## src/rtl/muldiv_ctl_pkg.sv

```systemverilog
// rtl/muldiv_ctl_pkg.sv - shared decode constants, state encodings and magnitude helper for muldiv_ctl
package muldiv_ctl_pkg;

   localparam logic [5:0] OP_SPECIAL = 6'b000000;

   localparam logic [5:0] FN_MFHI  = 6'b010000;
   localparam logic [5:0] FN_MTHI  = 6'b010001;
   localparam logic [5:0] FN_MFLO  = 6'b010010;
   localparam logic [5:0] FN_MTLO  = 6'b010011;
   localparam logic [5:0] FN_MULT  = 6'b011000;
   localparam logic [5:0] FN_MULTU = 6'b011001;
   localparam logic [5:0] FN_DIV   = 6'b011010;
   localparam logic [5:0] FN_DIVU  = 6'b011011;

   localparam logic [1:0] ST_IDLE = 2'b00;
   localparam logic [1:0] ST_RUN  = 2'b01;
   localparam logic [1:0] ST_FIX  = 2'b10;

   // Two's-complement magnitude; -2^31 maps to 0x80000000 as an unsigned value.
   function automatic logic [31:0] mag32(input logic [31:0] v, input logic is_signed);
      return (is_signed && v[31]) ? (32'd0 - v) : v;
   endfunction

endpackage

```

## src/rtl/muldiv_step.sv

```systemverilog
// rtl/muldiv_step.sv - one iteration of shift-add multiply or restoring divide
module muldiv_step (
   input  logic        is_div_i,
   input  logic [63:0] acc_i,
   input  logic [31:0] opnd_i,
   output logic [63:0] acc_o
);

   logic [32:0] sum;
   logic [32:0] rem_sh;
   logic [32:0] diff;

   // Multiply: acc = {partial product, remaining multiplier bits}.
   assign sum    = {1'b0, acc_i[63:32]} + (acc_i[0] ? {1'b0, opnd_i} : 33'd0);
   // Divide: acc = {remainder, remaining dividend bits / quotient bits}.
   assign rem_sh = acc_i[63:31];
   assign diff   = rem_sh - {1'b0, opnd_i};

   always_comb begin
      acc_o = {sum, acc_i[31:1]};
      if (is_div_i) begin
         if (diff[32]) begin
            acc_o = {rem_sh[31:0], acc_i[30:0], 1'b0};
         end else begin
            acc_o = {diff[31:0], acc_i[30:0], 1'b1};
         end
      end
   end

endmodule

```

## src/rtl/muldiv_ctl.sv

```systemverilog
// rtl/muldiv_ctl.sv - iterative mul/div sequencer owning HI/LO with EX-stage stall generation
module muldiv_ctl
   import muldiv_ctl_pkg::*;
#(
   parameter int ITER = 32,
   parameter int CW   = 5
) (
   input  logic        clk,
   input  logic        reset,
   input  logic [31:0] I2,
   input  logic [31:0] rs_val,
   input  logic [31:0] rt_val,
   input  logic        stall_in,
   output logic [31:0] hi,
   output logic [31:0] lo,
   output logic        busy,
   output logic        stall_out
);

   logic [1:0]    state_q, state_d;
   logic [CW-1:0] cnt_q, cnt_d;
   logic [63:0]   acc_q, acc_d, acc_step;
   logic [31:0]   opnd_q, opnd_d;
   logic          is_div_q, is_div_d;
   logic          sa_q, sa_d, sb_q, sb_d;
   logic [31:0]   hi_q, hi_d, lo_q, lo_d;

   logic [5:0]    fn;
   logic          is_special, is_md, is_hilo, op_signed, op_div;
   logic [31:0]   a_mag, b_mag;
   logic [63:0]   prod_fix;
   logic [31:0]   quot_fix, rem_fix;
   logic          unused_i2;

   assign fn         = I2[5:0];
   assign is_special = (I2[31:26] == OP_SPECIAL);
   assign is_md      = is_special && (fn inside {FN_MULT, FN_MULTU, FN_DIV, FN_DIVU});
   assign is_hilo    = is_md || (is_special && (fn inside {FN_MFHI, FN_MTHI, FN_MFLO, FN_MTLO}));
   assign unused_i2  = ^I2[25:6];

   assign op_signed  = (fn == FN_MULT) || (fn == FN_DIV);
   assign op_div     = (fn == FN_DIV) || (fn == FN_DIVU);
   assign a_mag      = mag32(rs_val, op_signed);
   assign b_mag      = mag32(rt_val, op_signed);

   assign prod_fix   = (sa_q ^ sb_q) ? (64'd0 - acc_q) : acc_q;
   assign quot_fix   = (sa_q ^ sb_q) ? (32'd0 - acc_q[31:0]) : acc_q[31:0];
   assign rem_fix    = sa_q ? (32'd0 - acc_q[63:32]) : acc_q[63:32];

   assign busy       = (state_q != ST_IDLE);
   assign stall_out  = busy && is_hilo;
   assign hi         = hi_q;
   assign lo         = lo_q;

   muldiv_step u_step (
      .is_div_i (is_div_q),
      .acc_i    (acc_q),
      .opnd_i   (opnd_q),
      .acc_o    (acc_step)
   );

   always_comb begin
      state_d  = state_q;
      cnt_d    = cnt_q;
      acc_d    = acc_q;
      opnd_d   = opnd_q;
      is_div_d = is_div_q;
      sa_d     = sa_q;
      sb_d     = sb_q;
      hi_d     = hi_q;
      lo_d     = lo_q;
      case (state_q)
         ST_IDLE: begin
            if (!stall_in) begin
               if (is_md) begin
                  is_div_d = op_div;
                  sa_d     = op_signed && rs_val[31];
                  sb_d     = op_signed && rt_val[31];
                  acc_d    = op_div ? {32'd0, a_mag} : {32'd0, b_mag};
                  opnd_d   = op_div ? b_mag : a_mag;
                  cnt_d    = CW'(ITER - 1);
                  state_d  = ST_RUN;
               end else if (is_special && fn == FN_MTHI) begin
                  hi_d = rs_val;
               end else if (is_special && fn == FN_MTLO) begin
                  lo_d = rs_val;
               end
            end
         end
         ST_RUN: begin
            acc_d = acc_step;
            if (cnt_q == '0) begin
               state_d = ST_FIX;
            end else begin
               cnt_d = cnt_q - CW'(1);
            end
         end
         ST_FIX: begin
            if (is_div_q) begin
               hi_d = rem_fix;
               lo_d = quot_fix;
            end else begin
               hi_d = prod_fix[63:32];
               lo_d = prod_fix[31:0];
            end
            state_d = ST_IDLE;
         end
         default: state_d = ST_IDLE;
      endcase
   end

   always_ff @(posedge clk) begin
      if (reset) begin
         state_q  <= ST_IDLE;
         cnt_q    <= '0;
         acc_q    <= '0;
         opnd_q   <= '0;
         is_div_q <= 1'b0;
         sa_q     <= 1'b0;
         sb_q     <= 1'b0;
         hi_q     <= '0;
         lo_q     <= '0;
      end else begin
         state_q  <= state_d;
         cnt_q    <= cnt_d;
         acc_q    <= acc_d;
         opnd_q   <= opnd_d;
         is_div_q <= is_div_d;
         sa_q     <= sa_d;
         sb_q     <= sb_d;
         hi_q     <= hi_d;
         lo_q     <= lo_d;
      end
   end

endmodule
```

## config.mk

```make
export PLATFORM = asap7
export DESIGN_NAME = muldiv_ctl
export DESIGN_NICKNAME = d
export VERILOG_FILES = /design/src/rtl/muldiv_ctl_pkg.sv /design/src/rtl/muldiv_step.sv /design/src/rtl/muldiv_ctl.sv
export SDC_FILE = /design/constraint.sdc
export NUM_CORES = 1
export LEC_CHECK = 0
export BUFFER_PORTS_ARGS = -buffer_cell BUFx2_ASAP7_75t_R
export CAP_MARGIN = 20
export CORE_ASPECT_RATIO = 0.6
export CORE_MARGIN = 2.5
export CORE_UTILIZATION = 40
export CORNER = TC
export CTS_CLUSTER_SIZE = 20
export DETAILED_ROUTE_END_ITERATION = 10
export PLACE_DENSITY = 0.56
export SYNTH_ARGS = -nofsm -noshare
export SYNTH_HDL_FRONTEND = slang
export SYNTH_SLANG_ARGS = --single-unit
```

## constraint.sdc

```tcl
# times in ps, capacitances in fF
create_clock -name clk -period 850 [get_ports clk]
set_input_delay 127.5 -clock clk [delete_from_list [all_inputs] [get_ports clk]]
set_output_delay 127.5 -clock clk [all_outputs]
set_load 2 [all_outputs]
```

# Word level (Yosys, flattened, before mapping)

Index checks and enable logic that the tools add are counted.

Register bits after elaboration: 170
Bits of input ports: 99
Output and inout port bits: 66
Word-level logic and storage cells: 93

$add $sub $neg: 8
Eq/ne operators: 18
Multiplexer cells: 32
Bitwise logic cells: 2
Reduce and logical (&&, ||, !) cells: 24

Operator list:

| cell                  | count |
|---|---|
| $mux 32               | 16 |
| $mux 64               | 5 |
| $pmux 32 s2           | 2 |
| $pmux 64 s2           | 1 |
| $sub 1x32->32 const A | 4 |
| $sub 1x64->64 const A | 1 |
| $eq 6x5->1 const B    | 8 |
| $add 32x33->33        | 1 |
| $sub 33x32->33        | 1 |
| $ne 2x2->1 const B    | 8 |
| $mux 5                | 3 |
| $pmux 5 s2            | 1 |
| $reduce_and 3->1      | 3 |
| $reduce_and 4->1      | 2 |
| $reduce_bool 4->1     | 2 |
| $logic_and 1x1->1     | 7 |
| $logic_not 6->1       | 1 |
| $mux 2                | 3 |
| $reduce_bool 2->1     | 3 |
| $logic_not 5->1       | 1 |
| $reduce_and 5->1      | 1 |
| $sub 5x1->5 const B   | 1 |
| $pmux 2 s2            | 1 |
| $logic_or 1x1->1      | 3 |
| other kinds (5)       | 5 |

# Depth between registers and ports, before layout

Gate-level depths: netlist of the first run.

Word-level depth: 8
Mapped depth: 18

# By module

Synthesis of the first run repeated with hierarchy kept, for this count alone.

Cell total of the unflattened synthesis: 2518
Area, all modules: 286.395 sq um

Modules (own cells, without submodules):

| module      | instances | cells an instance | area an instance (sq um) |
|---|---|---|---|
| muldiv_ctl  | 1         | 1522              | 180.865 |
| muldiv_step | 1         | 996               | 105.530 |

# Worst setup path after synthesis of the first run

OpenSTA, ideal clock, no wires.

Kind: register -> register
From: register acc_q[0]
To: register acc_q[57]
Arrival time: 662.4 ps
Required time: 828.6 ps
Path slack: 166.2 ps
Stages on the path, launching flop included: 19
Path buffers: 6
Period minus slack after synthesis: 683.8 ps
Cells stage by stage: DFFHQNx1 BUFx3 BUFx2 BUFx2 BUFx2 BUFx2 BUFx2 OR3x1 FAx1 OA21x2 AO32x1 OA21x2 OR5x1 AO32x1 AO221x1 AO221x1 XNOR2x2 AO221x1 OAI21x1

Cells in the longest elaborated chain, start to end: 4

RTL lines:

| item                   | RTL line          | source |
|---|---|---|
| start, declared        | muldiv_ctl.sv:22  | `logic [63:0] acc_q, acc_d, acc_step;` |
| start signal, assigned | muldiv_ctl.sv:116 | `acc_q <= '0;` |
| start signal, assigned | muldiv_ctl.sv:126 | `acc_q <= acc_d;` |
| $mux 32                | muldiv_step.sv:14 | `assign sum = {1'b0, acc_i[63:32]} + (acc_i[0] ? {1'b0, opnd_i} : 33'd0);` |
| $add 32x33->33         | muldiv_step.sv:14 |  |
| $mux 64                | muldiv_step.sv:21 | `if (is_div_i) begin` |
| $pmux 64 s2            | muldiv_ctl.sv:72  | `case (state_q)` |

No other way between the ends.
A chain may end at the register's enable or synchronous reset.

# Final worst setup path of the first run

From: register acc_q[35]
To: register acc_q[38]

Cells in the longest elaborated chain, start to end: 4
Elaborated cells on any way between the ends: 5

RTL lines:

| item           | RTL line          | source |
|---|---|---|
| $sub 33x32->33 | muldiv_step.sv:17 | `assign diff = rem_sh - {1'b0, opnd_i};` |
| $mux 64        | muldiv_step.sv:22 | `if (diff[32]) begin` |
| $mux 64 *      | muldiv_step.sv:21 |  |
| $pmux 64 s2 *  | muldiv_ctl.sv:72  |  |

Every way passes the cells marked *; elsewhere a longest branch is shown, timed or not.

==> run summary, run 1 <==
clock root buffer - BUFx8
synth unique cells - 43
hold_buf cts - 0
Ports - 165
drt wl/cell - 3.65 µm
Routed Antenna Nets - 0
# rows - 72
unrepaired setup endpoints after global routing - no
XOR/XNOR Fraction of Synth Area - 16.8%
number of global-route vias before repair - 18.4k
cell taking the most area after synthesis - DFFHQNx1
sequential cell area fraction in the yosys report - 18.8%
RR Startpoint - acc_q[35]$_SDFFE_PP0P_
share of cells above drive strength 1 - 45.4%
TNS Setup - 0 ps
ant diodes - 0
DP Worst Slack - 225 ps
Overflow after GRT - 0
Min-Delay Endpoint - hi[5]$_SDFFE_PP0P_
Seq cells post-synth - 170
Initial Util - 41.0%
vias per cell - 9.20
Pins Over Slew Limit - 0
routability congestion estimate - 0.610
Die Wd - 38.2 µm
Critical Path, Cell by Cell - INVx1 -> AO22x1 -> AO32x1 -> OA21x2 -> AO21x1 -> AO221x1 -> AO21x1 -> XNOR2x2 -> AND2x2 -> XNOR2x2 -> AO222x2
CTS buffer count - 17
TritonCTS clock tree - done
status - completed
initial drt markers - 518
CP bufs+invs - 1
DIE AREA - 950 µm²
Port Buf Inserts - 144
gr usage total - 10.7%
Post-Synthesis Cells - 2230
largest net degree at the start of global routing - 65
final hold slack - 58.3 ps
Reg-to-Reg End - acc_q[38]$_SDFFE_PP0P_
CTS H-tree depth - 4
DRC violation count after routing - 0
most common cell after layout, fill and taps aside - AO21x1
leak pwr - 313 nW
Final Cycle Share - 76.2%
Rel. slew slack - 17.4%
Total Nets Final - 2332
Critical Path Source Type - flip-flop
clock sink total - 170
Post-synth ARST share - 0%
worst-skew pair later-pin latency - 87 ps
Routed WL - 8.85 mm
most frequent cells in the layout - AO21x1 (217), XNOR2x2 (207), AND2x2 (187)
FF-to-FF path depth - 11
Hold Crit Depth - 1
Worst setup EP type - flip-flop
CP top delay family - compound AO/OA/AOI/OAI gates
fin crit period - 647 ps
Detailed Place HPWL - 6.98 mm
Mapped Nets - 2331
Max Cap Violations - 0
Cell Area, Synth - 264 µm²
worst min-delay path class - reg2reg
area share of the largest cell type after synthesis - 18.8%
reg-to-reg slack, setup - 203 ps
CP max stage delay - 104 ps
Hold Vio Cnt, Final - 0
maximum VDD drop - 1270 µV
ys flop type - DFFHQNx1
syn avg cell area - 0.118 µm²
first-pass GRT wire length - 12.3 mm
CTS clk-pin slew, worst paths - 18 ps
CTS resizes - 0
via count - 22.3k
Setup Skew - 12.1 ps
post-synthesis compound-gate area fraction - 31.1%
critical path's slowest cell - DFFHQNx1
CTS max path bufs - 2
FMAX - 1540 MHz
Worst-Margin Slew - 264 ps
Layout area overhead - 4.89%
setup ws final - 203 ps
CP Class - reg2reg
Max FO, Critical Path - 35
synth warn - 1
power per cell area - 2090 nW/µm²
Setup-failing EPs final - 0
number of setup buffers added after CTS - 0
drt first pass iters - 4
largest family of logic cells by synthesized area - compound AO/OA/AOI/OAI gates
worst path arrival time - 721 ps
Adder-Cell Fraction of Synth Area - 1.99%
top post-synthesis cells by area - DFFHQNx1 (19%), XNOR2x2 (13%), AO21x1 (7.2%)
core area - 644 µm²
critical path required time - 924 ps
hold wc startpoint - hi[5]$_SDFFE_PP0P_
Die Y - 24.9 µm
simple-gate area share of the yosys netlist - 23.4%
-- worst register-to-register path: stages (launching register included) --
cell	delay [ps]
DFFHQNx1	104
INVx1	68
AO22x1	46
AO32x1	35
OA21x2	29
AO21x1	28
AO221x1	58
AO21x1	45
XNOR2x2	80
AND2x2	70
XNOR2x2	34
AO222x2	42
-- metal layers --
metal  vias to the layer above  track usage [%]  wire length, µm
M7                           -                0                0
M6                           0                0                9
M5                          16             1.73              210
M4                         160             7.07             1600
M3                        1915             15.6             3160
M2                       12400             28.6             3870
M1                        7840                -                -
-- area by class of cell --
| class | instances | area, µm² |
|---|---|---|
| Tap cell | 181 | 5.28 |
| Clock inverter | 11 | 2.22 |
| Multi-Input combinational cell | 1708 | 193 |
| Inverter | 168 | 7.38 |
| Fill cell | 3206 | 367 |
| Sequential cell | 170 | 49.6 |
| Timing Repair Buffer | 166 | 12.7 |
| Clock buffer | 21 | 6.23 |
-- worst max path at each step --
stage,slack (ps),depth (start not counted),startpoint,endpoint
5_1_grt,190,11,acc_q[35]$_SDFFE_PP0P_,acc_q[39]$_SDFFE_PP0P_
2_1_floorplan,166,18,acc_q[0]$_SDFFE_PP0P_,acc_q[57]$_SDFFE_PP0P_
4_1_cts,218,11,acc_q[35]$_SDFFE_PP0P_,acc_q[34]$_SDFFE_PP0P_
3_5_place_dp,225,11,acc_q[35]$_SDFFE_PP0P_,acc_q[38]$_SDFFE_PP0P_
6_report,203,11,acc_q[35]$_SDFFE_PP0P_,acc_q[38]$_SDFFE_PP0P_
3_3_place_gp,230,11,acc_q[35]$_SDFFE_PP0P_,acc_q[40]$_SDFFE_PP0P_
-- Yosys cell counts, types with 45 or more instances --
master and number:
AO32x1 45, NOR2x1 90, DFFHQNx1 170, OR2x2 57, XOR2x2 56, OA21x2 106
OA211x2 130, XNOR2x2 207, NAND2x1 115, BUFx2 178, AO21x1 218, AND2x2 187
INVx1 168, OR3x1 73, AND3x1 98, AOI211x1 64
-- kinds of logic (layout without fill, tap and decap cells) --
logic type | after synthesis | count (layout)
buffers and inverters | 352 | 366
flip-flops | 170 | 170
adder cells (fa/ha/maj) | 39 | 39
AO/OA/AOI/OAI | 705 | 705
XOR/XNOR | 275 | 275
AND/OR/NAND/NOR | 689 | 689
-- where the power goes --
group	switching, mW	total, mW	internal [mW]
Clock	0.125	0.291	0.166
Combinational	0.0287	0.0507	0.0217
Sequential	0.000251	0.238	0.238
Total	0.154	0.580	0.425
-- state kept, by name, indices dropped and copies added (netlist names) --
name,flops
sb_q,1
state_q,2
acc_q,64
lo,32
is_div_q,1
sa_q,1
opnd_q,32
cnt_q,5
hi,32
-- stage by stage --
stage                     util, %  std cells  total power [mW]  instance area, µm²
after floorplan                 -       2230             0.278                 264
after global routing         43.0       2425             0.589                 277
final                        43.0       2425             0.580                 277
after CTS                    43.0       2425             0.580                 277
after global placement       41.7       2392             0.296                 268
after detailed placement     41.7       2393             0.296                 268
Note: power is estimated with default switching activity, not from simulation.
==> inputs of run 2 (changes only) <==
==> constraint.sdc (replaced) <==
# times in ps, capacitances in fF
create_clock -name clk -period 630 [get_ports clk]
set_input_delay 94.5 -clock clk [delete_from_list [all_inputs] [get_ports clk]]
set_output_delay 94.5 -clock clk [all_outputs]
set_load 2 [all_outputs]
==> run 2 against run 1 <==
  * Critical path depth grew 1
  * Critical endpoint is now acc_q[36]$_SDFFE_PP0P_
  * Largest power group unchanged
  * Flip-flop and latch count is the same
  * Sequential share of layout area shrank 0.23 points
  * Register-to-register slack worse by 140 ps
  * Largest cell class unchanged
  * Worst setup slack got worse by 140 ps
  * Final area grew 1.3%
  * Highest routed layer unchanged
  * Core utilization is 0.56 points higher
  * Global-route usage increased by 0.089 points
  * Routed wire length is 0.87% higher
  * Die area unchanged
  * Clock power is 37% higher
==> run summary, run 2 (synthesis gave the netlist of run 1 again) <==
CTS max path bufs - 2
CP Class - reg2reg
fin crit period - 567 ps
CP max stage delay - 87 ps
worst min-delay path class - reg2reg
Port Buf Inserts - 144
Reg-to-Reg End - acc_q[36]$_SDFFE_PP0P_
Hold Vio Cnt, Final - 0
share of cells above drive strength 1 - 46.5%
CP top delay family - compound AO/OA/AOI/OAI gates
DRC violation count after routing - 0
Ports - 165
largest net degree at the start of global routing - 69
Detailed Place HPWL - 7.08 mm
Setup-failing EPs final - 0
Worst setup EP type - flip-flop
power per cell area - 2810 nW/µm²
# rows - 72
DIE AREA - 950 µm²
CTS resizes - 0
RR Startpoint - acc_q[33]$_SDFFE_PP0P_
reg-to-reg slack, setup - 63 ps
Layout area overhead - 6.26%
worst-skew pair later-pin latency - 89 ps
ant diodes - 0
clock root buffer - BUFx8
most flop-heavy register - acc_q
internal power - 593 µW
critical path's slowest cell - DFFHQNx1
drt first pass iters - 4
gr usage total - 10.8%
final hold slack - 57.9 ps
FF-to-FF path depth - 12
Worst-Margin Slew - 218 ps
routability congestion estimate - 0.631
CP bufs+invs - 2
Routed Antenna Nets - 0
clock sink total - 170
Critical Path Source Type - flip-flop
leak pwr - 323 nW
Comb pwr share - 8.7%
number of setup buffers added after CTS - 0
filler cell count - 3272
Rel. slew slack - 32.0%
most common cell after layout, fill and taps aside - AO21x1
switching pwr - 196 µW
status - completed
Multi-input gate area - 193 µm²
Overflow after GRT - 0
Initial Util - 41.0%
CTS clk-pin slew, worst paths - 16 ps
number of global-route vias before repair - 18.3k
max reg flops - 64
Total Nets Final - 2376
Final Cycle Share - 90.0%
Setup Skew - 13.5 ps
TNS Setup - 0 ps
number of stages on the worst setup path - 12
TritonCTS clock tree - done
worst path arrival time - 646 ps
Critical path origin - acc_q[33]$_SDFFE_PP0P_
Sw Share - 24.8%
CTS buffer count - 17
Sequential Area - 49.6 µm²
first-pass GRT wire length - 12.3 mm
Pins Over Slew Limit - 0
core area - 644 µm²
most frequent cells in the layout - AO21x1 (217), XNOR2x2 (207), AND2x2 (187)
via count - 22.7k
drt wl/cell - 3.61 µm
sequential power share - 40.8%
Routed WL - 8.92 mm
Clk pwr share - 50.5%
CTS H-tree depth - 4
Critical path destination - acc_q[36]$_SDFFE_PP0P_
FMAX - 1760 MHz
initial drt markers - 599
maximum VDD drop - 1520 µV
Max FO, Critical Path - 35
critical path required time - 709 ps
Finished Core Util - 43.6%
Max Cap Violations - 0
vias per cell - 9.20
Critical Path, Cell by Cell - INVx1 -> MAJx2 -> OA211x2 -> OA21x2 -> AO21x1 -> AO221x1 -> AO21x1 -> XNOR2x2 -> BUFx6f -> AND2x2 -> XNOR2x2 -> AO222x2
unrepaired setup endpoints after global routing - no
Die Wd - 38.2 µm
Die Y - 24.9 µm
hold_buf cts - 0
## run 2: layout make-up
cell class,instances,share of cell area (%)
Multi-Input combinational cell,1708,69.0
Sequential cell,170,17.7
Timing Repair Buffer,210,5.97
Inverter,168,2.63
Clock buffer,24,2.47
Tap cell,181,1.88
Clock inverter,8,0.369
## run 2: power groups by stage
stage	clock network [mW]	logic, mW	registers [mW]
after floorplan	0	0.0429	0.331
after global placement	0	0.0674	0.332
after detailed placement	0	0.0676	0.332
after CTS	0.401	0.0678	0.322
after global routing	0.410	0.0709	0.321
final	0.398	0.0689	0.322
## run 2: worst min-delay path by stage
stage	slack, ps	end	depth (start not counted)	start
floorplan	56	lo[20]$_SDFFE_PP0P_	1	lo[20]$_SDFFE_PP0P_
global placement	58	hi[24]$_SDFFE_PP0P_	1	hi[24]$_SDFFE_PP0P_
detailed placement	58	hi[0]$_SDFFE_PP0P_	1	hi[0]$_SDFFE_PP0P_
CTS	54	hi[25]$_SDFFE_PP0P_	3	rs_val[25]
global route	59	cnt_q[4]$_SDFFE_PP0P_	2	reset
finish	58	hi[0]$_SDFFE_PP0P_	1	hi[0]$_SDFFE_PP0P_
## run 2: per-stage QoR
stage | std cells | power [mW] | area (µm²) | setup slack (ps)
3_3_place_gp | 2436 | 0.399 | 272 | 80.2
6_report | 2469 | 0.789 | 280 | 62.9
2_1_floorplan | 2230 | 0.374 | 264 | 1.37
4_1_cts | 2469 | 0.790 | 280 | 83.6
3_5_place_dp | 2437 | 0.399 | 272 | 77.5
5_1_grt | 2469 | 0.802 | 280 | 54.1
## run 2: worst reg2reg max path, stage delays in order, from the launching register on
cell      delay, ps
DFFHQNx1         87
INVx1            49
MAJx2            46
OA211x2          35
OA21x2           28
AO21x1           27
AO221x1          46
AO21x1           40
XNOR2x2          33
BUFx6f           23
AND2x2           73
XNOR2x2          35
AO222x2          41
## run 2: metal layers
metal,track usage [%],wire [µm],up-vias
M1,-,-,7928
M2,28.8,3830,12600
M3,15.4,3160,2011
M4,7.10,1680,188
M5,2.24,255,10
M6,0,1,0
M7,0,0,-
==> inputs of run 3 (changes only) <==
--- a/config.mk
+++ b/config.mk
@@ -8,7 +8,7 @@
 export BUFFER_PORTS_ARGS = -buffer_cell BUFx2_ASAP7_75t_R
 export CAP_MARGIN = 20
 export CORE_ASPECT_RATIO = 0.6
-export CORE_MARGIN = 2.5
+export CORE_MARGIN = 2
 export CORE_UTILIZATION = 40
 export CORNER = TC
 export CTS_CLUSTER_SIZE = 20
==> run 3 against run 2 <==
  * Combinational power down 1%
  * Flip-flop and latch count unchanged
  * Power up 2.4%
  * Final area grew 0.83%
  * Global-route usage rose by 0.75 points
  * Final cell count rose by 0.32%
  * Critical endpoint is now acc_q[62]$_SDFFE_PP0P_
  * First-iteration DRC count is 4.5% higher
  * Clock skew decreased by 1.7 ps
  * Sequential power is essentially flat
  * Die area is 6.5% lower
  * Via count shrank 0.56%
==> run summary, run 3 (synthesis gave the netlist of run 1 again) <==
most common cell after layout, fill and taps aside - AO21x1
most frequent cells in the layout - AO21x1 (217), XNOR2x2 (207), AND2x2 (187)
worst-skew pair later-pin latency - 88 ps
Overflow after GRT - 0
clock sink total - 170
gr usage total - 11.5%
RR Startpoint - acc_q[0]$_SDFFE_PP0P_
vias per cell - 9.12
Layout Cells excl Fill - 2477
CP Class - reg2reg
Detailed Place HPWL - 7.11 mm
Setup-failing EPs final - 0
via count - 22.6k
Rel. slew slack - 17.2%
TritonCTS clock tree - done
hold wc startpoint - reset
most flop-heavy register - acc_q
FF-to-FF path depth - 12
drt first pass iters - 4
maximum VDD drop - 1430 µV
placed insts - 2445
clock root buffer - BUFx8
CTS H-tree depth - 4
CTS buffer count - 17
Hold Crit Depth - 2
Worst setup EP type - flip-flop
number of global-route vias before repair - 18.7k
Layout area overhead - 7.14%
initial drt markers - 626
filler cell count - 3276
CTS resizes - 0
power per cell area - 2860 nW/µm²
Sw Share - 26.6%
CTS max path bufs - 2
Max FO, Critical Path - 48
Total Nets Final - 2382
first-pass GRT wire length - 12.4 mm
drt wl/cell - 3.59 µm
Pins Over Slew Limit - 0
Die Y - 23.9 µm
critical path's slowest cell - DFFHQNx2
share of cells above drive strength 1 - 46.6%
Final Power - 808 µW
unrepaired setup endpoints after global routing - no
Setup Skew - 11.8 ps
Critical Path Source Type - flip-flop
largest net degree at the start of global routing - 61
core area - 652 µm²
leak pwr - 325 nW
CTS clk-pin slew, worst paths - 19 ps
routability congestion estimate - 0.630
Clk pwr share - 51.9%
switching pwr - 215 µW
FMAX - 1830 MHz
TNS Setup - 0 ps
Max Cap Violations - 0
Min-Delay Endpoint - opnd_q[8]$_SDFFE_PP0P_
status - completed
worst path arrival time - 616 ps
DRC violation count after routing - 0
Multi-input gate area - 193 µm²
Routed Antenna Nets - 0
Initial Util - 40.5%
max reg flops - 64
worst min-delay path class - in2reg
Comb pwr share - 8.4%
internal power - 592 µW
hold_buf cts - 0
Die Wd - 37.2 µm
Critical Path, Cell by Cell - BUFx6f -> NOR2x1 -> XNOR2x2 -> AO32x1 -> AO22x1 -> AO32x1 -> OA31x2 -> AO221x1 -> AO21x1 -> AO21x1 -> XOR2x2 -> AO221x1
Worst-Margin Slew - 265 ps
ant diodes - 0
# rows - 73
reg-to-reg slack, setup - 85 ps
number of setup buffers added after CTS - 0
Reg-to-Reg End - acc_q[62]$_SDFFE_PP0P_
Final Cycle Share - 86.5%
critical path required time - 701 ps
CP max stage delay - 83 ps
sequential power share - 39.7%
Critical path origin - acc_q[0]$_SDFFE_PP0P_
DIE AREA - 888 µm²
Routed WL - 8.90 mm
Sequential Area - 49.6 µm²
Hold Vio Cnt, Final - 0
Ports - 165
Port Buf Inserts - 144
fin crit period - 545 ps
run 3: cell count changes in the layout (fill, tap and decap cells not counted), moves of 3 or more:
cell          change
BUFx3             +6
INVx3             -3
BUFx10            -4
INVx6             -3
CKINVDCx6p67      +3
run 3: cell type report:
class,instances,share of cell area (%)
timing repair buffer,216,6.09
sequential,170,17.5
clock buffer,20,2.34
inverter,168,2.61
multi-input combinational,1708,68.4
tap,183,1.89
clock inverter,12,1.11
run 3: power by group through the flow:
stage	sequential, mW	combinational (mW)	clock [mW]
after floorplan	0.331	0.0429	0
after global placement	0.332	0.0666	0
after detailed placement	0.332	0.0669	0
after CTS	0.321	0.0671	0.419
after global routing	0.320	0.0702	0.429
final	0.320	0.0682	0.419
run 3: metrics by stage:
stage	hold slack [ps]	setup WS, ps	utilization, %	instance area [µm²]
6_report	48.8	84.8	43.3	283
5_1_grt	52.4	74.1	43.3	283
3_5_place_dp	57.9	66.4	41.8	273
2_1_floorplan	56.3	1.37	-	264
4_1_cts	43.7	98.8	43.3	283
3_3_place_gp	58.0	69.2	41.8	273
run 3: worst max-delay path by stage:
| stage | end | slack [ps] |
|---|---|---|
| 4_1_cts | acc_q[62]$_SDFFE_PP0P_ | 99 |
| 5_1_grt | acc_q[62]$_SDFFE_PP0P_ | 74 |
| 3_3_place_gp | acc_q[30]$_SDFFE_PP0P_ | 69 |
| 3_5_place_dp | acc_q[30]$_SDFFE_PP0P_ | 66 |
| 2_1_floorplan | acc_q[57]$_SDFFE_PP0P_ | 1 |
| 6_report | acc_q[62]$_SDFFE_PP0P_ | 85 |
run 3: critical path, delay by kind of cell, from the launching register on:
kind / cells / cell delay (ps)
buf+inv: 1 / 42
flops: 1 / 83
compound gates: 8 / 273
xor+xnor: 2 / 75
simple gates: 1 / 30
run 3: layer usage:
layer / wire (µm) / GRT usage (%) / vias to the layer above
M1: - / - / 7941
M2: 3880 / 31.0 / 12600
M3: 3230 / 17.3 / 1928
M4: 1590 / 7.02 / 144
M5: 201 / 1.60 / 4
M6: 6 / 0 / 0
M7: 0 / 0 / -
